This design was run with a modified .lib file in place of the original IHP SG13G2 PDK's. Gate delays, capacitances and power were changed (see the excerpt below), so these are not the results of the original IHP SG13G2. The PDK's .lef, .gds and wire RC files are unchanged.

## config.mk

```make
export PLATFORM = ihp-sg13g2
export DESIGN_NAME = host_endpoint_hub_flat
export DESIGN_NICKNAME = d
export VERILOG_FILES = /design/src/rtl/host_endpoint_hub_if.sv /design/src/rtl/host_endpoint_hub.sv /design/src/flat_wrapper.sv
export SDC_FILE = /design/constraint.sdc
export NUM_CORES = 1
export LEC_CHECK = 0
export BUFFER_PORTS_ARGS = -buffer_cell sg13g2_buf_2
export CORE_MARGIN = 22
export CORE_UTILIZATION = 45
export CTS_BUF_LIST = sg13g2_buf_2 sg13g2_buf_4 sg13g2_buf_8
export DETAILED_ROUTE_END_ITERATION = 7
export LIB_FILES = /design/modified/sg13g2_stdcell_typ_1p20V_25C.lib
export PLACE_DENSITY = 0.7
export SYNTH_ARGS = -nofsm -noshare
export SYNTH_HDL_FRONTEND = slang
export SYNTH_SLANG_ARGS = --single-unit
```

## constraint.sdc

```tcl
create_clock -name clk -period 1.5 [get_ports clk]
set_input_delay 0.075 -clock clk [delete_from_list [all_inputs] [get_ports clk]]
set_output_delay 0.075 -clock clk [all_outputs]
set_load 0.05 [all_outputs]
```

## src/rtl/host_endpoint_hub_if.sv

```systemverilog
// Host write bus between the host and the endpoint hub.
// HOST_READBACK_EN adds the combinational wire-in readback port pair.
interface host_endpoint_hub_if;
  logic        host_wr_en;
  logic [7:0]  host_addr;
  logic [31:0] host_data;
  logic        host_update;
`ifdef HOST_READBACK_EN
  logic [7:0]  host_rd_addr;
  logic [31:0] host_rd_data;
`endif

  modport master (
    output host_wr_en,
    output host_addr,
    output host_data,
    output host_update
`ifdef HOST_READBACK_EN
    ,
    output host_rd_addr,
    input  host_rd_data
`endif
  );

  modport slave (
    input  host_wr_en,
    input  host_addr,
    input  host_data,
    input  host_update
`ifdef HOST_READBACK_EN
    ,
    input  host_rd_addr,
    output host_rd_data
`endif
  );
endinterface

```

## src/rtl/host_endpoint_hub.sv

```systemverilog
// Host endpoint decoder: shadowed wire-in registers committed on update, and
// single-cycle trigger-in pulses. Define HOST_READBACK_EN for wire readback.
module host_endpoint_hub #(
  parameter int         N_WIRE    = 2,
  parameter int         N_TRIG    = 2,
  parameter logic [7:0] WIRE_BASE = 8'h00,
  parameter logic [7:0] TRIG_BASE = 8'h40
) (
  input  logic                  clk,
  input  logic                  rst_n,
  host_endpoint_hub_if.slave    host,
  output logic [32*N_WIRE-1:0]  wire_out,
  output logic [32*N_TRIG-1:0]  trig_out
);

  logic [32*N_WIRE-1:0] shadow_q, shadow_d;
  logic [32*N_WIRE-1:0] wire_q,   wire_d;
  logic [32*N_TRIG-1:0] trig_q,   trig_d;

  always_comb begin
    shadow_d = shadow_q;
    // Commit reads the pre-write shadow, so a same-cycle write waits for the next update.
    wire_d   = host.host_update ? shadow_q : wire_q;
    trig_d   = '0;
    for (int i = 0; i < N_WIRE; i++) begin
      if (host.host_wr_en && (host.host_addr == WIRE_BASE + 8'(i))) begin
        shadow_d[32*i +: 32] = host.host_data;
      end
    end
    for (int j = 0; j < N_TRIG; j++) begin
      if (host.host_wr_en && (host.host_addr == TRIG_BASE + 8'(j))) begin
        trig_d[32*j +: 32] = host.host_data;
      end
    end
  end

  always_ff @(posedge clk or negedge rst_n) begin
    if (!rst_n) begin
      shadow_q <= '0;
      wire_q   <= '0;
      trig_q   <= '0;
    end else begin
      shadow_q <= shadow_d;
      wire_q   <= wire_d;
      trig_q   <= trig_d;
    end
  end

  assign wire_out = wire_q;
  assign trig_out = trig_q;

`ifdef HOST_READBACK_EN
  // Only wire-in addresses decode; trigger and unmapped addresses read zero.
  always_comb begin
    host.host_rd_data = 32'h0;
    for (int i = 0; i < N_WIRE; i++) begin
      if (host.host_rd_addr == WIRE_BASE + 8'(i)) begin
        host.host_rd_data = wire_q[32*i +: 32];
      end
    end
  end
`endif

endmodule

```

## src/flat_wrapper.sv

```systemverilog
// flat-port wrapper written by rule: the top's interface ports become plain ports
module host_endpoint_hub_flat 
#(
  parameter int         N_WIRE    = 2,
  parameter int         N_TRIG    = 2,
  parameter logic [7:0] WIRE_BASE = 8'h00,
  parameter logic [7:0] TRIG_BASE = 8'h40
)
  (clk, rst_n, wire_out, trig_out, host_host_wr_en, host_host_addr, host_host_data, host_host_update);
  host_endpoint_hub_if host_i ();
  input  logic clk;
  input  logic rst_n;
  output logic [32*N_WIRE-1:0] wire_out;
  output logic [32*N_TRIG-1:0] trig_out;
  input wire logic [$bits(host_i.host_wr_en)-1:0] host_host_wr_en;
  input wire logic [$bits(host_i.host_addr)-1:0] host_host_addr;
  input wire logic [$bits(host_i.host_data)-1:0] host_host_data;
  input wire logic [$bits(host_i.host_update)-1:0] host_host_update;
  assign host_i.host_wr_en = host_host_wr_en;
  assign host_i.host_addr = host_host_addr;
  assign host_i.host_data = host_host_data;
  assign host_i.host_update = host_host_update;
  host_endpoint_hub #(.N_WIRE(N_WIRE), .N_TRIG(N_TRIG), .WIRE_BASE(WIRE_BASE), .TRIG_BASE(TRIG_BASE)) u_core (.clk(clk), .rst_n(rst_n), .host(host_i), .wire_out(wire_out), .trig_out(trig_out));
endmodule
```

## ihp-sg13g2_excerpts/config.mk

```make
# Some lines of ihp-sg13g2/config.mk
# The design's config.mk overrides what is set with ?=.
export DONT_USE_CELLS += \
sg13g2_lgcp_1 \
sg13g2_sighold \
sg13g2_slgcp_1 \
sg13g2_dfrbp_2
export MIN_ROUTING_LAYER    ?= Metal2
export MAX_ROUTING_LAYER    ?= Metal5
```

## ihp-sg13g2_excerpts/tech.lef

```lef
# Some lines of ihp-sg13g2/lef/sg13g2_tech.lef
LAYER Metal2
  TYPE ROUTING ;
  DIRECTION VERTICAL ;
  PITCH 0.48 ;
  WIDTH 0.20 ;
END Metal2
LAYER Metal3
  TYPE ROUTING ;
  DIRECTION HORIZONTAL ;
  PITCH 0.42 ;
  WIDTH 0.20 ;
END Metal3
LAYER Metal4
  TYPE ROUTING ;
  DIRECTION VERTICAL ;
  PITCH 0.48 ;
  WIDTH 0.20 ;
END Metal4
LAYER Metal5
  TYPE ROUTING ;
  DIRECTION HORIZONTAL ;
  PITCH 0.42 ;
  WIDTH 0.20 ;
END Metal5
# Some lines of ihp-sg13g2/lef/sg13g2_stdcell.lef
SITE CoreSite
  CLASS CORE ;
  SIZE 0.48 BY 3.78 ;
END CoreSite
```

## ihp-sg13g2_excerpts/setRC.tcl

```tcl
# Some lines of ihp-sg13g2/setRC.tcl
# Resistance in kohm and capacitance in pF, per um of wire. Final timing uses extracted values instead.
set_layer_rc -layer Metal2 -resistance 2.53519E-03 -capacitance 1.69121E-04
set_layer_rc -layer Metal3 -resistance 1.54329E-03 -capacitance 1.82832E-04
set_layer_rc -layer Metal4 -resistance 6.31424E-04 -capacitance 1.66454E-04
set_layer_rc -layer Metal5 -resistance 6.84051E-04 -capacitance 8.57431E-05
set_wire_rc -signal -resistance 2.07259E-03 -capacitance 1.73072E-04
set_wire_rc -clock -resistance 2.48603E-03 -capacitance 1.44812E-04
```

## ihp-sg13g2_excerpts/modified/cells.lib

```liberty
/* modified .lib (not the original values) */
/* Excerpt of the modified library that the flow read. It holds, for a selection of cell families,
   the type with the most total area after synthesis (run 1). It also covers part of the worst setup
   path after layout (run 1). Delay tables are given for some arcs of that path, cut to the rows and
   columns near its slews and loads. Of an arc's conditions, only those that set its delay on the
   path are kept. The other tables are samples, cut to their first index points. Everything else is
   left out. */
/* /design/modified/sg13g2_stdcell_typ_1p20V_25C.lib (modified) */
library (sg13g2_stdcell_typ_1p20V_25C) {
  delay_model : table_lookup;
  capacitive_load_unit (1,pf);
  leakage_power_unit : "1pW";
  time_unit : "1ns";
  voltage_unit : "1V";
  nom_voltage : 1.2;
  power_lut_template (POWER_7x7ds1) {
    variable_1 : input_transition_time;
    variable_2 : total_output_net_capacitance;
  }
  lu_table_template (TIMING_DELAY_7x7ds1) {
    variable_1 : input_net_transition;
    variable_2 : total_output_net_capacitance;
  }
  power_lut_template (passive_POWER_7x1ds1) {
    variable_1 : input_transition_time;
  }
  cell (sg13g2_buf_1) {
    area : 7.2576;
    pin (X) {
      direction : "output";
      function : "A";
      timing () {
        related_pin : "A";
        timing_sense : positive_unate;
        timing_type : combinational;
        cell_rise (TIMING_DELAY_7x7ds1) {
          index_1 ("0.0186, 0.0966");
          index_2 ("0.039, 0.0648");
          values ( \
            "0.16048, 0.233127", \
            "0.194804, 0.267337" \
          );
        }
      }
    }
    pin (A) {
      direction : "input";
      capacitance : 0.00226339;
      rise_capacitance : 0.00229273;
      fall_capacitance : 0.00223405;
    }
  }
  cell (sg13g2_buf_16) {
    area : 45.36;
    cell_leakage_power : 1288.41;
    pin (X) {
      direction : "output";
      function : "A";
    }
    pin (A) {
      direction : "input";
      capacitance : 0.0170499;
      rise_capacitance : 0.0173358;
      fall_capacitance : 0.016764;
    }
  }
  cell (sg13g2_buf_2) {
    area : 9.072;
    pin (X) {
      direction : "output";
      function : "A";
      timing () {
        related_pin : "A";
        timing_sense : positive_unate;
        timing_type : combinational;
        cell_rise (TIMING_DELAY_7x7ds1) {
          index_1 ("0.0186, 0.0966");
          index_2 ("0.001, 0.0468, 0.078");
          values ( \
            "0.056629, 0.127464, 0.171667", \
            "0.0944435, 0.16637, 0.210524" \
          );
        }
      }
    }
    pin (A) {
      direction : "input";
      capacitance : 0.00261926;
      rise_capacitance : 0.002663;
      fall_capacitance : 0.00257552;
    }
  }
  cell (sg13g2_buf_4) {
    area : 14.5152;
    pin (X) {
      direction : "output";
      function : "A";
      timing () {
        related_pin : "A";
        timing_sense : positive_unate;
        timing_type : combinational;
        cell_rise (TIMING_DELAY_7x7ds1) {
          index_1 ("0.0186, 0.0966");
          index_2 ("0.001, 0.0936");
          values ( \
            "0.0715713, 0.147937", \
            "0.113688, 0.191248" \
          );
        }
      }
    }
    pin (A) {
      direction : "input";
      capacitance : 0.00370215;
      rise_capacitance : 0.0038592;
      fall_capacitance : 0.00354511;
    }
  }
  cell (sg13g2_dfrbpq_1) {
    area : 48.9888;
    cell_leakage_power : 811.72;
    pin (Q) {
      direction : "output";
      function : "IQ";
      timing () {
        related_pin : "CLK";
        timing_sense : non_unate;
        timing_type : rising_edge;
        cell_rise (TIMING_DELAY_7x7ds1) {
          index_1 ("0.0186, 0.0966, 0.174");
          index_2 ("0.001, 0.0234, 0.039");
          values ( \
            "0.15006, 0.212694, 0.254277", \
            "0.186128, 0.249314, 0.291009", \
            "0.21077, 0.27384, 0.315524" \
          );
        }
      }
    }
    pin (CLK) {
      direction : "input";
      capacitance : 0.0026312;
      rise_capacitance : 0.00282088;
      fall_capacitance : 0.00240989;
      internal_power () {
        rise_power (passive_POWER_7x1ds1) {
          index_1 ("0.0186, 0.0966, 0.174");
          values ( \
            "0.00850604, 0.00820859, 0.00822891" \
          );
        }
      }
    }
    pin (D) {
      direction : "input";
      capacitance : 0.00134864;
      rise_capacitance : 0.00133905;
      fall_capacitance : 0.00135823;
    }
    pin (RESET_B) {
      direction : "input";
      capacitance : 0.00483233;
      rise_capacitance : 0.00484176;
      fall_capacitance : 0.00482446;
    }
    ff (IQ,IQN) {
      clear : "RESET_B'";
      clocked_on : "CLK";
      next_state : "D";
    }
  }
  cell (sg13g2_dlygate4sd3_1) {
    area : 16.3296;
    pin (X) {
      direction : "output";
      function : "A";
      timing () {
        related_pin : "A";
        timing_sense : positive_unate;
        timing_type : combinational;
        cell_rise (TIMING_DELAY_7x7ds1) {
          index_1 ("0.0186, 0.0966, 0.174");
          index_2 ("0.001, 0.0234");
          values ( \
            "0.348502, 0.427185", \
            "0.389526, 0.468247", \
            "0.419831, 0.498468" \
          );
        }
      }
    }
    pin (A) {
      direction : "input";
      capacitance : 0.00150175;
      rise_capacitance : 0.00148316;
      fall_capacitance : 0.00152035;
    }
  }
  cell (sg13g2_inv_1) {
    area : 5.4432;
    cell_leakage_power : 78.754;
    pin (Y) {
      direction : "output";
      function : "!(A)";
    }
    pin (A) {
      direction : "input";
      capacitance : 0.00260938;
      rise_capacitance : 0.00265647;
      fall_capacitance : 0.0025623;
    }
  }
  cell (sg13g2_inv_2) {
    area : 7.2576;
    pin (Y) {
      direction : "output";
      function : "!(A)";
      timing () {
        related_pin : "A";
        timing_sense : negative_unate;
        timing_type : combinational;
        cell_fall (TIMING_DELAY_7x7ds1) {
          index_1 ("0.0186, 0.0966");
          index_2 ("0.001, 0.0468");
          values ( \
            "0.0212824, 0.0881503", \
            "0.0420883, 0.144216" \
          );
        }
      }
    }
    pin (A) {
      direction : "input";
      capacitance : 0.00516414;
      rise_capacitance : 0.00525652;
      fall_capacitance : 0.00507175;
    }
  }
  cell (sg13g2_mux2_1) {
    area : 18.144;
    cell_leakage_power : 369.509;
    pin (X) {
      direction : "output";
      function : "(!S*A0)+(S*A1)";
      timing () {
        related_pin : "S";
        timing_sense : negative_unate;
        timing_type : combinational;
        when : "(A0 * !A1)";
        cell_fall (TIMING_DELAY_7x7ds1) {
          index_1 ("0.174, 0.3294");
          index_2 ("0.001, 0.0234");
          values ( \
            "0.338216, 0.453518", \
            "0.391619, 0.507085" \
          );
        }
      }
      internal_power () {
        related_pin : "S";
        rise_power (POWER_7x7ds1) {
          index_1 ("0.0186, 0.0966");
          index_2 ("0.001, 0.0234, 0.039");
          values ( \
            "0.0102568, 0.0106868, 0.0107179", \
            "0.0101535, 0.0105618, 0.0106278" \
          );
        }
      }
    }
    pin (A0) {
      direction : "input";
      capacitance : 0.00289177;
      rise_capacitance : 0.00293593;
      fall_capacitance : 0.0028476;
    }
    pin (A1) {
      direction : "input";
      capacitance : 0.00299999;
      rise_capacitance : 0.00304398;
      fall_capacitance : 0.00295601;
    }
    pin (S) {
      direction : "input";
      capacitance : 0.00525232;
      rise_capacitance : 0.00530045;
      fall_capacitance : 0.00520419;
    }
  }
  cell (sg13g2_nand4_1) {
    area : 10.8864;
    cell_leakage_power : 99.8133;
    pin (Y) {
      direction : "output";
      function : "!(A*B*C*D)";
      timing () {
        related_pin : "A";
        timing_sense : negative_unate;
        timing_type : combinational;
        cell_rise (TIMING_DELAY_7x7ds1) {
          index_1 ("0.0186, 0.0966");
          index_2 ("0.001, 0.0234, 0.039");
          values ( \
            "0.0248015, 0.0825847, 0.12193", \
            "0.047798, 0.121938, 0.162471" \
          );
        }
      }
    }
    pin (A) {
      direction : "input";
      capacitance : 0.00295716;
      rise_capacitance : 0.00298954;
      fall_capacitance : 0.00292477;
    }
    pin (B) {
      direction : "input";
      capacitance : 0.00310065;
      rise_capacitance : 0.00320019;
      fall_capacitance : 0.0030011;
    }
    pin (C) {
      direction : "input";
      capacitance : 0.00311994;
      rise_capacitance : 0.00323257;
      fall_capacitance : 0.00300731;
    }
    pin (D) {
      direction : "input";
      capacitance : 0.00308932;
      rise_capacitance : 0.00321491;
      fall_capacitance : 0.00296374;
    }
  }
  cell (sg13g2_nor3_1) {
    area : 9.072;
    cell_leakage_power : 127.413;
    pin (Y) {
      direction : "output";
      function : "!(A+B+C)";
      timing () {
        related_pin : "A";
        timing_sense : negative_unate;
        timing_type : combinational;
        cell_rise (TIMING_DELAY_7x7ds1) {
          index_1 ("0.0186, 0.0966, 0.174");
          index_2 ("0.001, 0.0234, 0.039");
          values ( \
            "0.0775343, 0.278358, 0.416263", \
            "0.103363, 0.306014, 0.444352", \
            "0.11905, 0.32793, 0.466484" \
          );
        }
      }
      internal_power () {
        related_pin : "C";
        rise_power (POWER_7x7ds1) {
          index_1 ("0.0186, 0.0966, 0.174");
          index_2 ("0.001, 0.0234");
          values ( \
            "0.00363882, 0.00403909", \
            "0.00347346, 0.00377629", \
            "0.00361772, 0.00370798" \
          );
        }
      }
    }
    pin (A) {
      direction : "input";
      capacitance : 0.00316153;
      rise_capacitance : 0.00311864;
      fall_capacitance : 0.00320441;
    }
    pin (B) {
      direction : "input";
      capacitance : 0.00317337;
      rise_capacitance : 0.00316328;
      fall_capacitance : 0.00318347;
    }
    pin (C) {
      direction : "input";
      capacitance : 0.0030437;
      rise_capacitance : 0.00312499;
      fall_capacitance : 0.00296241;
    }
  }
}
```

Results with the modified .lib:
Word level (Yosys, flattened, before mapping). Cells that the tools add are included.

Register bits after elaboration: 192. Output and inout bits: 128. Bits of input ports: 44.

Eq/ne operators: 3. Reduce and logical (&&, ||, !) cells: 5. Mux-type cells: 2.

Operators by type and width (count): 2-to-1 mux 32 bit (2); equality test 8 x 7 -> 1 bit, second input constant (2); equality test 8 x 1 -> 1 bit, second input constant (1); zero test 8 bit (1); logical AND 1 bit (4).

Logic depth before layout (Yosys ltp). Gate-level depths: netlist (run 1).

Word-level depth: 3. Gate-level depth with buffers: 6. Depth with buffers taken out: 3.

Worst setup path after synthesis (run 1). OpenSTA, ideal clock, no wires.

Kind: input-to-reg. From: input port host_host_addr[7]. To: register u_core.shadow_q[10]. Buffers on the path: 2. Path slack: 0.607 ns. Stages on the path: 5. Data arrival time: 0.774 ns. Required time: 1.381 ns. Setup time: 0.119 ns. Path through: nor4_2 > nand4_1 > buf_4 > buf_16 > mux2_1.

Cells in the longest elaborated chain, start to end: 2.

Ends and longest elaborated chain: from (decl) (RTL line flat_wrapper.sv:16) `input wire logic [$bits(host_i.host_addr)-1:0] host_host_addr;`; zero test 8 bit (RTL line host_endpoint_hub.sv:26) `if (host.host_wr_en && (host.host_addr == WIRE_BASE + 8'(i))) begin`; logical AND 1 bit (RTL line host_endpoint_hub.sv:26); to (signal assigned) (RTL line host_endpoint_hub.sv:43) `shadow_q <= shadow_d;`; to (decl) (RTL line host_endpoint_hub.sv:16) `logic [32*N_WIRE-1:0] shadow_q, shadow_d;`.

Every way passes these cells. A chain may end at the register's enable or synchronous reset.

Worst setup path after layout (run 1).
From: input port host_host_addr[0]. To: register u_core.shadow_q[5].

The elaborated chain is that of the path after synthesis.

The excerpt's cells in the synthesized netlist (run 1).
Cells by type: dfrbpq_1 (count 192, total area 9405.8 um2); mux2_1 (count 128, total area 2322.4 um2); nor3_1 (count 65, total area 589.7 um2); buf_16 (count 6, total area 272.2 um2); inv_1 (count 32, total area 174.2 um2); buf_1 (count 14, total area 101.6 um2); buf_2 (count 7, total area 63.5 um2); nand4_1 (count 3, total area 32.7 um2); buf_4 (count 2, total area 29.0 um2); inv_2 (count 1, total area 7.3 um2); types not in the excerpt (3) (count 3, total area 38.1 um2); total (count 453, total area 13036.5 um2).

Cell delays on the worst setup path of the routed design (run 1). With extracted wires. A load is pins plus wire; the timer also models wire resistance, so a delay can differ from the table's value at that load.

Kind: input-to-reg. Arrival at the input port: 0.0750 ns.

Arcs: dlygate4sd3_1 (timing arc A -> X, edges rise -> rise, wire delay to the input 0.0000 ns, slew at the input 0.0000 ns, fanout 1, output load 0.0037 pF, cell delay 0.3482 ns); buf_2 (timing arc A -> X, edges rise -> rise, wire delay to the input 0.0000 ns, slew at the input 0.0373 ns, fanout 7, output load 0.0353 pF, cell delay 0.1185 ns); inv_2 (timing arc A -> Y, edges rise -> fall, wire delay to the input 0.0007 ns, slew at the input 0.0818 ns, fanout 7, output load 0.0358 pF, cell delay 0.1098 ns); nand4_1 (timing arc A -> Y, edges fall -> rise, wire delay to the input 0.0003 ns, slew at the input 0.0919 ns, fanout 1, output load 0.0044 pF, cell delay 0.0577 ns); buf_4 (timing arc A -> X, edges rise -> rise, wire delay to the input 0.0000 ns, slew at the input 0.0432 ns, fanout 7, output load 0.0531 pF, cell delay 0.1274 ns); buf_1 (timing arc A -> X, edges rise -> rise, wire delay to the input 0.0015 ns, slew at the input 0.0685 ns, fanout 8, output load 0.0617 pF, cell delay 0.2454 ns); mux2_1 (timing arc S -> X, edges rise -> fall, wire delay to the input 0.0020 ns, slew at the input 0.2580 ns, fanout 1, output load 0.0033 pF, cell delay 0.3790 ns).

Data arrival time: 1.4654 ns. Required time: 1.6872 ns. Path slack: 0.2218 ns.

Results with the modified .lib:
==> results of run 1 <==
## synth_stat cells
| cell type | n | area share, % |
|---|---|---|
| sg13g2_buf_1 | 14 | 0.78 |
| sg13g2_buf_16 | 6 | 2.1 |
| sg13g2_buf_2 | 7 | 0.49 |
| sg13g2_buf_4 | 2 | 0.22 |
| sg13g2_dfrbpq_1 | 192 | 72 |
| sg13g2_inv_1 | 32 | 1.3 |
| sg13g2_inv_2 | 1 | 0.056 |
| sg13g2_mux2_1 | 128 | 18 |
| sg13g2_nand4_1 | 3 | 0.25 |
| sg13g2_nor2_1 | 1 | 0.056 |
| sg13g2_nor2b_1 | 1 | 0.070 |
| sg13g2_nor3_1 | 65 | 4.5 |
| sg13g2_nor4_2 | 1 | 0.17 |
## layout by cell type (no fill, tap or decap), drive strengths merged
cell | Yosys | routed
nor4 | 1 | 1
nand4 | 3 | 3
inv | 33 | 33
buf | 29 | 303
dlygate4sd3 | 0 | 34
dfrbpq | 192 | 192
mux2 | 128 | 128
nor2 | 1 | 1
nor3 | 65 | 65
nor2b | 1 | 1
## logic make-up (layout without fill, tap and decap cells)
| group | Yosys count | after routing | share of synthesized area, % |
|---|---|---|---|
| DFF | 192 | 192 | 72.2 |
| muxes | 128 | 128 | 17.8 |
| and+or+nand+nor | 71 | 71 | 5.07 |
| buffers and inverters | 62 | 370 | 4.97 |
## layer usage
metal,GRT usage [%],up-vias,part of all wire (%)
Metal5,0,-,0
Metal4,0.0489,0,0.96
Metal3,11.9,39,44
Metal2,18.5,2108,55
Metal1,-,2341,-
## power by group through the flow
| stage | combinational [mW] | clock [mW] | sequential [mW] |
|---|---|---|---|
| after floorplan | 0.183 | 0 | 5.76 |
| after global placement | 0.568 | 0 | 5.63 |
| after detailed placement | 0.578 | 0 | 5.63 |
| after CTS | 0.622 | 3.15 | 5.58 |
| after global routing | 0.659 | 3.34 | 5.59 |
| final | 0.614 | 3.10 | 5.58 |
## area by class of cell
type,count,area [um2]
flip-flops and latches,192,9410
multi-input cells,199,2980
clock buffers,49,1160
repair buffers,288,2790
inverters,33,181
fillers,1360,11700
## how the worst max path moves through the flow
stage	from	endpoint	cells after the start
finish	host_host_addr[0]	u_core.shadow_q[5]$_DFFE_PN0P_	7
global route	host_host_addr[0]	u_core.shadow_q[8]$_DFFE_PN0P_	7
CTS	host_host_addr[0]	u_core.shadow_q[9]$_DFFE_PN0P_	7
detailed placement	host_host_addr[0]	u_core.shadow_q[12]$_DFFE_PN0P_	6
global placement	host_host_addr[7]	u_core.shadow_q[5]$_DFFE_PN0P_	6
floorplan	host_host_addr[7]	u_core.shadow_q[10]$_DFFE_PN0P_	5
## sequential cells by signal, summed over array words and instances (netlist names)
signal,flops
u_core.shadow_q,64
u_core.trig_out,64
u_core.wire_out,64
## timing repair
item | CTS | global route
hold endpoints to repair | 64 | 0
hold buffers | 34 | 0
endpoints found under the setup margin | 0 | 0
## stage by stage
step,hold slack [ns],setup WS [ns],std cells
2_1_floorplan,0.168,0.607,453
3_3_place_gp,0.262,0.274,678
3_5_place_dp,0.274,0.236,678
4_1_cts,0.00947,0.205,761
5_1_grt,0.0140,0.147,761
6_report,0.0323,0.222,761
==> summary.md, run 1 <==
| Metric | Value |
|---|---|
| Period utilization | between 80 and 90% |
| Number of buffers on the longest clock path | 3 |
| Initial core utilization | 46.1% |
| Post CTS Setup Buffer Count | 0 |
| Crit-path leading delay family | buffers and inverters |
| Number of cells produced by synthesis | ~450 |
| Routed vias | roughly 4.5k |
| Final nets | 807 |
| Max-slew violation total from the final report | 0 |
| Worst setup path class | primary input to flop |
| Overall Power | approximately 9.3 mW |
| Power share of the sequential group | approximately 60% |
| Post-route design area | around 17,000 um2 |
| Number of routed nets with antenna violations | 0 |
| Max_slew headroom | between 80% and 90% |
| Total routed wirelength | ~26,000 um |
| Number of placement rows | 44 |
| Sink Count | about 190 |
| Initial antenna violation count | 0 |
| Internal | 7.53 mW |
| Number of buffers inserted during clock tree synthesis | 49 |
| Initial DRT Pass Iterations | 4 |
| CP max stage delay | around 0.38 ns |
| Tap Cells | 0 |
| Synth cell types | 13 |
| Sequential element share of the synthesized area | between 70% and 80% |
| Final hold violation count | 0 |
| Layout cell share with drive strength beyond 1 | a little under a third |
| Number of ports placed on the die boundary | about 170 |
| Max frequency | just under 0.8 GHz |
| Final setup skew | ~0.0035 ns |
| Peak ir drop on the vdd network | about 5700 uV |
| Flop-to-flop setup slack | about 0.97 ns |
| Post-synthesis to final-layout area growth | 26.7% |
| Post-Synthesis Net Count | 497 |
| Wire length of the first global-routing pass | roughly 38,000 um |
| Summed negative setup slack over all endpoints | 0 ns |
| Detail Placement HPWL | 19,400 um |
| Syn Std Cell Area | between 10,000 and 15,000 um2 |
| DR DRC count | 0 |
| Synthesis warning total | 1 |
| Total power divided by cell area | between 500 and 600 nW/um2 |
| Largest net degree at the start of global routing | 17 |
| Switching Share | around a fifth |
| Antenna fix cells | 0 |
| Detailed router's first-iteration violation count | 120 |
| Slew of the pin with the lowest slew margin | approximately 0.26 ns |
| Cell at the root of the clock tree | sg13g2_buf_8 |
| Die Outline Area | about 46,000 um2 |
| DRT Metal2 WL | 14,000 um |
| Clock-pin transition on the worst setup and hold timing paths | 0.03 ns |
| Vias in the first global route | roughly 4.9k |
| Buffering stage count on the worst path with inverters included | 5 |
| Crit path max fanout | 8 |
| GPL Wtd Cong | between 0.5 and 0.6 |
| Clock tree from TritonCTS | built |
| Final setup vio count | 0 |
| Static power due to leakage | 765 nW |
| FF-to-FF path depth | 1 |
| Core outline area | about 28,000 um2 |
| Reg2reg start | u_core.wire_out[43]$_DFFE_PN0P_ |
| Chip height | between 200 and 250 um |
| Clock latency on the worst-skew pair | 0.31 ns |
| Mean instance size in the synthesized netlist | around 29 um2 |
| Maximum Capacitance Violations | 0 |
| Port Buffer Count | ~170 |
| Post-detailed-route via-to-cell ratio | 5.90 |
| Violated checks | max-fanout violations |
| Number of H-tree branching levels | 5 |
| Routed length on Metal3 | about 11,000 um |
| Total routing usage reported by global routing | 7.41% |
| Nature of the critical path startpoint | primary input |
| Data arrival time at the worst-slack endpoint | 1.47 ns |
| Count of state elements after synthesis | ~190 |
| Clock period minus worst slack | ~1.3 ns |
| Length of routed Metal4 wiring | approximately 250 um |
| Routed wirelength normalized by instance count | 33.5 um |
| Clock network power share | 33.4% |
| Post-cts gate resize count | 0 |
| R2R Path End | u_core.wire_out[43]$_DFFE_PN0P_ |
| Instance area at placement | roughly 15,000 um2 |
| Worst Path Required | 1.69 ns |
| RSZ-0062 raised after global routing | false |
| Kind of end point of the critical path | flop |
| Master of the slowest instance on the critical path | sg13g2_mux2_1 |
| DIE WIDTH | 214 um |
| NetSw | 1.77 mW |
| CP Cell Sequence | dlygate4sd3_1 -> buf_2 -> inv_2 -> nand4_1 -> buf_4 -> buf_1 -> mux2_1 |
| Overflow left after global routing | 0 |
| Result of the run | finished with violations |
| Type of the most critical hold path | primary input to async pin |
| Max-fanout violation count | 1 |
| Final core area utilization | approximately 58% |
| Fraction of power consumed by combinational cells | around 6.6% |
Power figures use the tool's default switching activity.
==> run 2: changes to the inputs <==
BUFFER_PORTS_ARGS = not set   (was -buffer_cell sg13g2_buf_2)
CORE_UTILIZATION = 30   (was 45)
DONT_BUFFER_PORTS = 1   (was not set)
PLACE_DENSITY = not set   (was 0.7)
Results with the modified .lib:
==> run 2 against run 1 <==
- the run ends with negative hold slack, max-fanout violations unresolved
- sequential share of layout area grew 7.1 points
- die area is 39% higher
- cell area is 11% lower
- highest routed layer unchanged
==> summary.md, run 2 (synthesis results as in run 1) <==
| Metric | Value |
|---|---|
| Instance area at placement | 12,800 um2 (was 14,800 um2) |
| Sink Count | 192 (unchanged) |
| Number of routed nets with antenna violations | 0 (unchanged) |
| Master of the slowest instance on the critical path | sg13g2_dlygate4sd3_1 (was sg13g2_mux2_1) |
| CP max stage delay | 0.38 ns (about the same) |
| Post-route design area | 14,700 um2 (was 16,500 um2) |
| Finished Layout Cells | 552 (was 761) |
| GPL Wtd Cong | 0.580 (was 0.552) |
| Period utilization | 77.4% (was 85.2%) |
| Peak ir drop on the vdd network | 3950 uV (was 5740 uV) |
| Data arrival time at the worst-slack endpoint | 1.35 ns (was 1.47 ns) |
| Crit path max fanout | 7 (was 8) |
| Largest net degree at the start of global routing | 146 (was 17) |
| R2R Path End | u_core.wire_out[63]$_DFFE_PN0P_ (was u_core.wire_out[43]$_DFFE_PN0P_) |
| Final hold violation count | 90 (was 0) |
| Max-slew violation total from the final report | 0 (unchanged) |
| Nature of the critical path startpoint | primary input (unchanged) |
| Routed length on Metal3 | 11,800 um (was 11,300 um) |
| Initial core utilization | 30.7% (was 46.1%) |
| DRT Metal2 WL | 13,700 um (was 14,000 um) |
| Wire length of the first global-routing pass | 36,500 um (was 37,800 um) |
| Cell count after placement | 453 (was 678) |
| Maximum Capacitance Violations | 0 (unchanged) |
| Max frequency | 0.862 GHz (was 0.782 GHz) |
| Routed wirelength normalized by instance count | 47.0 um (was 33.5 um) |
| Min Hold Slack | -0.0889 ns (was 0.0323 ns) |
| Routed vias | 3,798 (was 4,488) |
| Chip height | 252 um (was 214 um) |
| Core outline area | 42,500 um2 (was 28,300 um2) |
| Startpoint of the most critical setup path | host_host_wr_en (was host_host_addr[0]) |
| CP Cell Sequence | nor2b_1 -> nand4_1 -> buf_4 -> buf_1 -> nor3_1 -> dlygate4sd3_1 (was dlygate4sd3_1 -> buf_2 -> inv_2 -> nand4_1 -> buf_4 -> buf_1 -> mux2_1) |
| Reg2reg start | u_core.wire_out[63]$_DFFE_PN0P_ (was u_core.wire_out[43]$_DFFE_PN0P_) |
| Final setup vio count | 0 (unchanged) |
| Max-fanout violation count | 2 (was 1) |
| Overflow left after global routing | 0 (unchanged) |
| Length of routed Metal4 wiring | 435 um (was 246 um) |
| FF-to-FF path depth | 1 (unchanged) |
| Most common library cell in the layout ignoring fill and taps | sg13g2_dfrbpq_1 (unchanged) |
| Overall Power | 9.25 mW (was 9.30 mW) |
| DIE WIDTH | 252 um (was 214 um) |
| Number of H-tree branching levels | 5 (unchanged) |
| Die Outline Area | 63,700 um2 (was 45,900 um2) |
| Post CTS Setup Buffer Count | 0 (unchanged) |
| Summed negative setup slack over all endpoints | 0 ns (unchanged) |
| Flop-to-flop setup slack | 0.74 ns (was 0.97 ns) |
| Post-detailed-route via-to-cell ratio | 6.88 (was 5.90) |
| Worst setup endpoint | u_core.trig_out[0]$_DFF_PN0_ (was u_core.shadow_q[5]$_DFFE_PN0P_) |
| Clock period minus worst slack | 1.16 ns (was 1.28 ns) |
| Final nets | 598 (was 807) |
| Vias in the first global route | 4,024 (was 4,906) |
| Clock-pin transition on the worst setup and hold timing paths | 0.03 ns (about the same) |
| Cell at the root of the clock tree | sg13g2_buf_8 (unchanged) |
| Type of the most critical hold path | primary input to async pin (unchanged) |
| Crit-path leading delay family | buffers and inverters (unchanged) |
| Total routed wirelength | 25,900 um (was 25,500 um) |
| Initial antenna violation count | 0 (unchanged) |
| Port Buffer Count | 0 (was 171) |
| Violated checks | negative hold slack, max-fanout violations (was max-fanout violations) |
| Post-synthesis to final-layout area growth | 12.6% (was 26.7%) |
| Static power due to leakage | 1490 nW (was 765 nW) |
| Clock tree from TritonCTS | built (unchanged) |
| Tap Cells | 0 (unchanged) |
| Detail Placement HPWL | 17,600 um (was 19,400 um) |
| Buffering stage count on the worst path with inverters included | 3 (was 5) |
| Total routing usage reported by global routing | 5.26% (was 7.41%) |
| Max_slew headroom | 86.6% (was 89.7%) |
| Number of buffers on the longest clock path | 3 (unchanged) |
| Total power divided by cell area | 630 nW/um2 (was 563 nW/um2) |
| Number of placement rows | 54 (was 44) |
| Slew of the pin with the lowest slew margin | 0.336 ns (was 0.258 ns) |
| RSZ-0062 raised after global routing | false (unchanged) |
| Detailed router's first-iteration violation count | 120 (unchanged) |
| DR DRC count | 0 (unchanged) |
| Final setup skew | 0.00802 ns (was 0.00350 ns) |
| Number of ports placed on the die boundary | 172 (unchanged) |
| Clock latency on the worst-skew pair | 0.31 ns (about the same) |
| Depth of the critical timing path with buffers and inverters included | 6 (was 7) |
| Antenna fix cells | 0 (unchanged) |
| Result of the run | finished with violations (unchanged) |
| Kind of end point of the critical path | flop (unchanged) |
| Commonest non-fill, non-tap cells in the layout | 192 x sg13g2_dfrbpq_1, 128 x sg13g2_mux2_1, 65 x sg13g2_nor3_1 (was 192 x sg13g2_dfrbpq_1, 177 x sg13g2_buf_2, 128 x sg13g2_mux2_1) |
| Worst Path Required | 1.69 ns (about the same) |
| Number of buffers inserted during clock tree synthesis | 49 (unchanged) |
| Initial DRT Pass Iterations | 4 (unchanged) |
| Worst setup path class | primary input to flop (unchanged) |
| Layout cell share with drive strength beyond 1 | 10.9% (was 30.6%) |
| Filler instances | 2,532 (was 1,360) |
-- run 2: changes by cell type in the layout (fill, tap and decap cells not counted) --
cell,previous run,this run
sg13g2_dlygate4sd3_1,34,36
sg13g2_buf_1,72,34
sg13g2_buf_4,1,7
sg13g2_buf_8,53,49
sg13g2_buf_2,177,2
-- run 2: how the worst min path moves through the flow --
stage	start	end	cells after the start
floorplan	rst_n	u_core.shadow_q[0]$_DFFE_PN0P_	0
global placement	host_host_addr[0]	u_core.trig_out[31]$_DFF_PN0_	1
detailed placement	host_host_addr[0]	u_core.trig_out[31]$_DFF_PN0_	1
CTS	rst_n	u_core.wire_out[27]$_DFFE_PN0P_	0
global route	rst_n	u_core.wire_out[21]$_DFFE_PN0P_	0
finish	rst_n	u_core.wire_out[21]$_DFFE_PN0P_	0
-- run 2: repair_timing --
item	4_1_cts	5_1_grt
gates resized for setup	0	0
hold buffers	35	1
endpoints found under the hold margin	176	9
-- run 2: area by class of cell --
type                       count  area (um2)  share of cell area, %
sequential                   192        9410                   64.1
multi-input combinational    199        2980                   20.3
inverter                      33         181                   1.24
clock buffer                  49        1160                   7.87
timing repair buffer          79         954                   6.50
-- run 2: routing by layer --
metal | vias up | global-route usage, % | part of all wire [%]
Metal2 | 1823 | 12.8 | 53
Metal1 | 1916 | - | -
Metal3 | 59 | 8.65 | 45
Metal5 | - | 0 | 0
Metal4 | 0 | 0 | 1.7
-- run 2: where the power goes --
part	internal, mW	total [mW]	switching [mW]
sequential	5.52	5.75	0.235
combinational	0.170	0.277	0.106
clock	1.77	3.22	1.45
total	7.46	9.25	1.79
-- run 2: metrics by stage --
step | hold WS (ns) | setup slack [ns] | utilization [%]
6_report | -0.0889 | 0.340 | 34.5
5_1_grt | 0.0133 | 0.230 | 34.5
4_1_cts | 0.00769 | 0.0979 | 34.2
3_5_place_dp | 0.160 | 0.232 | 30.2
3_3_place_gp | 0.156 | 0.293 | 30.2
2_1_floorplan | 0.168 | 0.607 | -
==> run 3: changes to the inputs <==
clock period = 1 ns   (was 1.5 ns; I/O delays follow)
Results with the modified .lib:
==> run 3 against run 2 <==
- the run still ends with negative hold slack, max-fanout violations unresolved
- cell count up 12%
- via count up 6.5%
- non-clock buffer count up 67
- power up 49%
- worst hold slack worse by 0.051 ns
- worst setup slack worse by 0.29 ns
- first-iteration DRC count up 92%
- global-route usage up 0.28 points
- critical path depth up 2
- combinational power up 150%
- clock power up 48%
- routed wire length up 3.0%
- critical path type unchanged
- largest cell class unchanged
- highest routed layer unchanged
==> summary.md, run 3 (synthesis results as in run 1) <==
| Metric | Value |
|---|---|
| Result of the run | finished with violations (unchanged) |
| Violated checks | negative hold slack, max-fanout violations (unchanged) |
| Total routed wirelength | 26,700 um (was 25,900 um) |
| Number of buffers on the longest clock path | 3 (unchanged) |
| GPL Wtd Cong | 0.581 (was 0.580) |
| Sink Count | 192 (unchanged) |
| Crit path max fanout | 8 (was 7) |
| Number of ports placed on the die boundary | 172 (unchanged) |
| Chip height | 252 um (unchanged) |
| R2R Path End | u_core.shadow_q[44]$_DFFE_PN0P_ (was u_core.wire_out[63]$_DFFE_PN0P_) |
| Detailed router's first-iteration violation count | 230 (was 120) |
| Commonest non-fill, non-tap cells in the layout | 192 x sg13g2_dfrbpq_1, 128 x sg13g2_mux2_1, 76 x sg13g2_buf_1 (was 192 x sg13g2_dfrbpq_1, 128 x sg13g2_mux2_1, 65 x sg13g2_nor3_1) |
| Number of H-tree branching levels | 5 (unchanged) |
| Routed vias | 4,045 (was 3,798) |
| Layout cell share with drive strength beyond 1 | 12.8% (was 10.9%) |
| Final setup vio count | 0 (unchanged) |
| Max_slew headroom | 86.9% (was 86.6%) |
| Worst setup path class | primary input to flop (unchanged) |
| NetSw | 2.59 mW (was 1.79 mW) |
| Number of buffers inserted during clock tree synthesis | 49 (unchanged) |
| Flop-to-flop setup slack | 0.48 ns (was 0.74 ns) |
| Min Hold Slack | -0.139 ns (was -0.0889 ns) |
| Max frequency | roughly 1.1 GHz |
| Overall Power | 13.8 mW (was 9.25 mW) |
| Tap Cells | 0 (unchanged) |
| Post-route design area | 15,400 um2 (was 14,700 um2) |
| Clock tree from TritonCTS | built (unchanged) |
| FF-to-FF path depth | 1 (unchanged) |
| Die Outline Area | 63,700 um2 (unchanged) |
| Summed negative setup slack over all endpoints | 0 ns (unchanged) |
| Port Buffer Count | 0 (unchanged) |
| Number of placement rows | 54 (unchanged) |
| Fraction of power consumed by combinational cells | 5.0% (was 3.0%) |
| Power share of the sequential group | 60.6% (was 62.2%) |
| Worst-case setup slack after placement | -0.103 ns (was 0.232 ns) |
| Final setup skew | 0.00500 ns (was 0.00802 ns) |
| Initial core utilization | 30.7% (unchanged) |
| Total power divided by cell area | 896 nW/um2 (was 630 nW/um2) |
| Final hold violation count | 146 (was 90) |
| Most common library cell in the layout ignoring fill and taps | sg13g2_dfrbpq_1 (unchanged) |
| Clock latency on the worst-skew pair | 0.30 ns (was 0.31 ns) |
| Slew of the pin with the lowest slew margin | 0.328 ns (was 0.336 ns) |
| Instance area at placement | 13,500 um2 (was 12,800 um2) |
| Kind of end point of the critical path | flop (unchanged) |
| Wire length of the first global-routing pass | 39,000 um (was 36,500 um) |
| Overflow left after global routing | 0 (unchanged) |
| Data arrival time at the worst-slack endpoint | 1.14 ns (was 1.35 ns) |
| Type of the most critical hold path | primary input to async pin (unchanged) |
| Worst Path Required | 1.19 ns (was 1.69 ns) |
| Peak ir drop on the vdd network | 6940 uV (was 3950 uV) |
| Total routing usage reported by global routing | 5.54% (was 5.26%) |
| Detail Placement HPWL | 18,100 um (was 17,600 um) |
| Reg2reg start | u_core.shadow_q[44]$_DFFE_PN0P_ (was u_core.wire_out[63]$_DFFE_PN0P_) |
| Final nets | 665 (was 598) |
| Routed wirelength normalized by instance count | 43.2 um (was 47.0 um) |
| Max-slew violation total from the final report | 0 (unchanged) |
| Nature of the critical path startpoint | primary input (unchanged) |
| Vias in the first global route | 4,482 (was 4,024) |
| Post-synthesis to final-layout area growth | 18.2% (was 12.6%) |
| Filler instances | 2,506 (was 2,532) |
| Clock period minus worst slack | roughly 0.95 ns |
| DR DRC count | 0 (unchanged) |
| Largest net degree at the start of global routing | 193 (was 146) |
| Least setup slack across all paths after layout | 0.0534 ns (was 0.340 ns) |
| Clock network power share | 34.4% (was 34.8%) |
| Switching Share | 18.8% (was 19.3%) |
| Cell at the root of the clock tree | sg13g2_buf_8 (unchanged) |
| Maximum Capacitance Violations | 0 (unchanged) |
| Core outline area | 42,500 um2 (unchanged) |
| Antenna fix cells | 0 (unchanged) |
| Period utilization | 94.7% |
| Post-detailed-route via-to-cell ratio | 6.53 (was 6.88) |
| Internal | 11.2 mW (was 7.46 mW) |
| DIE WIDTH | 252 um (unchanged) |
| Clock-pin transition on the worst setup and hold timing paths | 0.03 ns (about the same) |
| Max-fanout violation count | 1 (was 2) |
| Static power due to leakage | 1460 nW (was 1490 nW) |
| Initial DRT Pass Iterations | 4 (unchanged) |
| Initial antenna violation count | 0 (unchanged) |
| Number of routed nets with antenna violations | 0 (unchanged) |
## run 3: timing repair
| action | 4_1_cts | 5_1_grt |
|---|---|---|
| hold buffers | 45 | 1 |
| endpoints found under the hold margin | 173 | 59 |
| setup buffers | 0 | 1 |
| setup endpoints to repair | 0 | 25 |
| resized for setup | 0 | 7 |
## run 3: how the worst max path moves through the flow
| stage | startpoint | to | slack (ns) | depth (start not counted) |
|---|---|---|---|---|
| 2_1_floorplan | host_host_addr[7] | u_core.shadow_q[10]$_DFFE_PN0P_ | 0.13 | 5 |
| 3_3_place_gp | host_host_addr[7] | u_core.shadow_q[41]$_DFFE_PN0P_ | -0.06 | 5 |
| 3_5_place_dp | host_host_addr[7] | u_core.shadow_q[33]$_DFFE_PN0P_ | -0.10 | 5 |
| 4_1_cts | host_host_wr_en | u_core.trig_out[0]$_DFF_PN0_ | 0.008 | 8 |
| 5_1_grt | host_host_wr_en | u_core.trig_out[0]$_DFF_PN0_ | -0.002 | 8 |
| 6_report | host_host_wr_en | u_core.trig_out[25]$_DFF_PN0_ | 0.05 | 8 |
## run 3: layout make-up
class	instances	area (um2)	share of cell area, %
repair buffers	146	1670	10.8
inverters	33	181	1.18
flip-flops and latches	192	9410	61.0
clock buffers	49	1160	7.50
multi-input cells	199	3000	19.5
## run 3: through the flow
step | util [%] | std cells | hold slack, ns
floorplan | - | 453 | 0.143
global placement | 31.7 | 522 | 0.133
detailed placement | 31.7 | 522 | 0.136
CTS | 36.1 | 616 | -0.102
global route | 36.3 | 619 | -0.131
finish | 36.3 | 619 | -0.139
## run 3: power by group through the flow
stage | sequential (mW) | combinational (mW) | clock (mW)
global placement | 8.43 | 0.574 | 0
detailed placement | 8.44 | 0.579 | 0
global route | 8.39 | 0.736 | 5.17
finish | 8.37 | 0.690 | 4.75
floorplan | 8.64 | 0.274 | 0
CTS | 8.37 | 0.692 | 4.84
## run 3: worst max-delay path, stage by stage
cell	delay, ns
sg13g2_nor2b_2	0.10
sg13g2_buf_1	0.08
sg13g2_nand4_1	0.09
sg13g2_buf_4	0.12
sg13g2_buf_4	0.10
sg13g2_buf_4	0.10
sg13g2_nor3_1	0.10
sg13g2_dlygate4sd3_1	0.40
## run 3: routing by layer
metal   GRT usage (%)  up-vias  routed length, um
Metal5              0        -                  0
Metal4              0        0                313
Metal3           8.65       49              11400
Metal2           14.1     1952              15000
Metal1              -     2044                  -
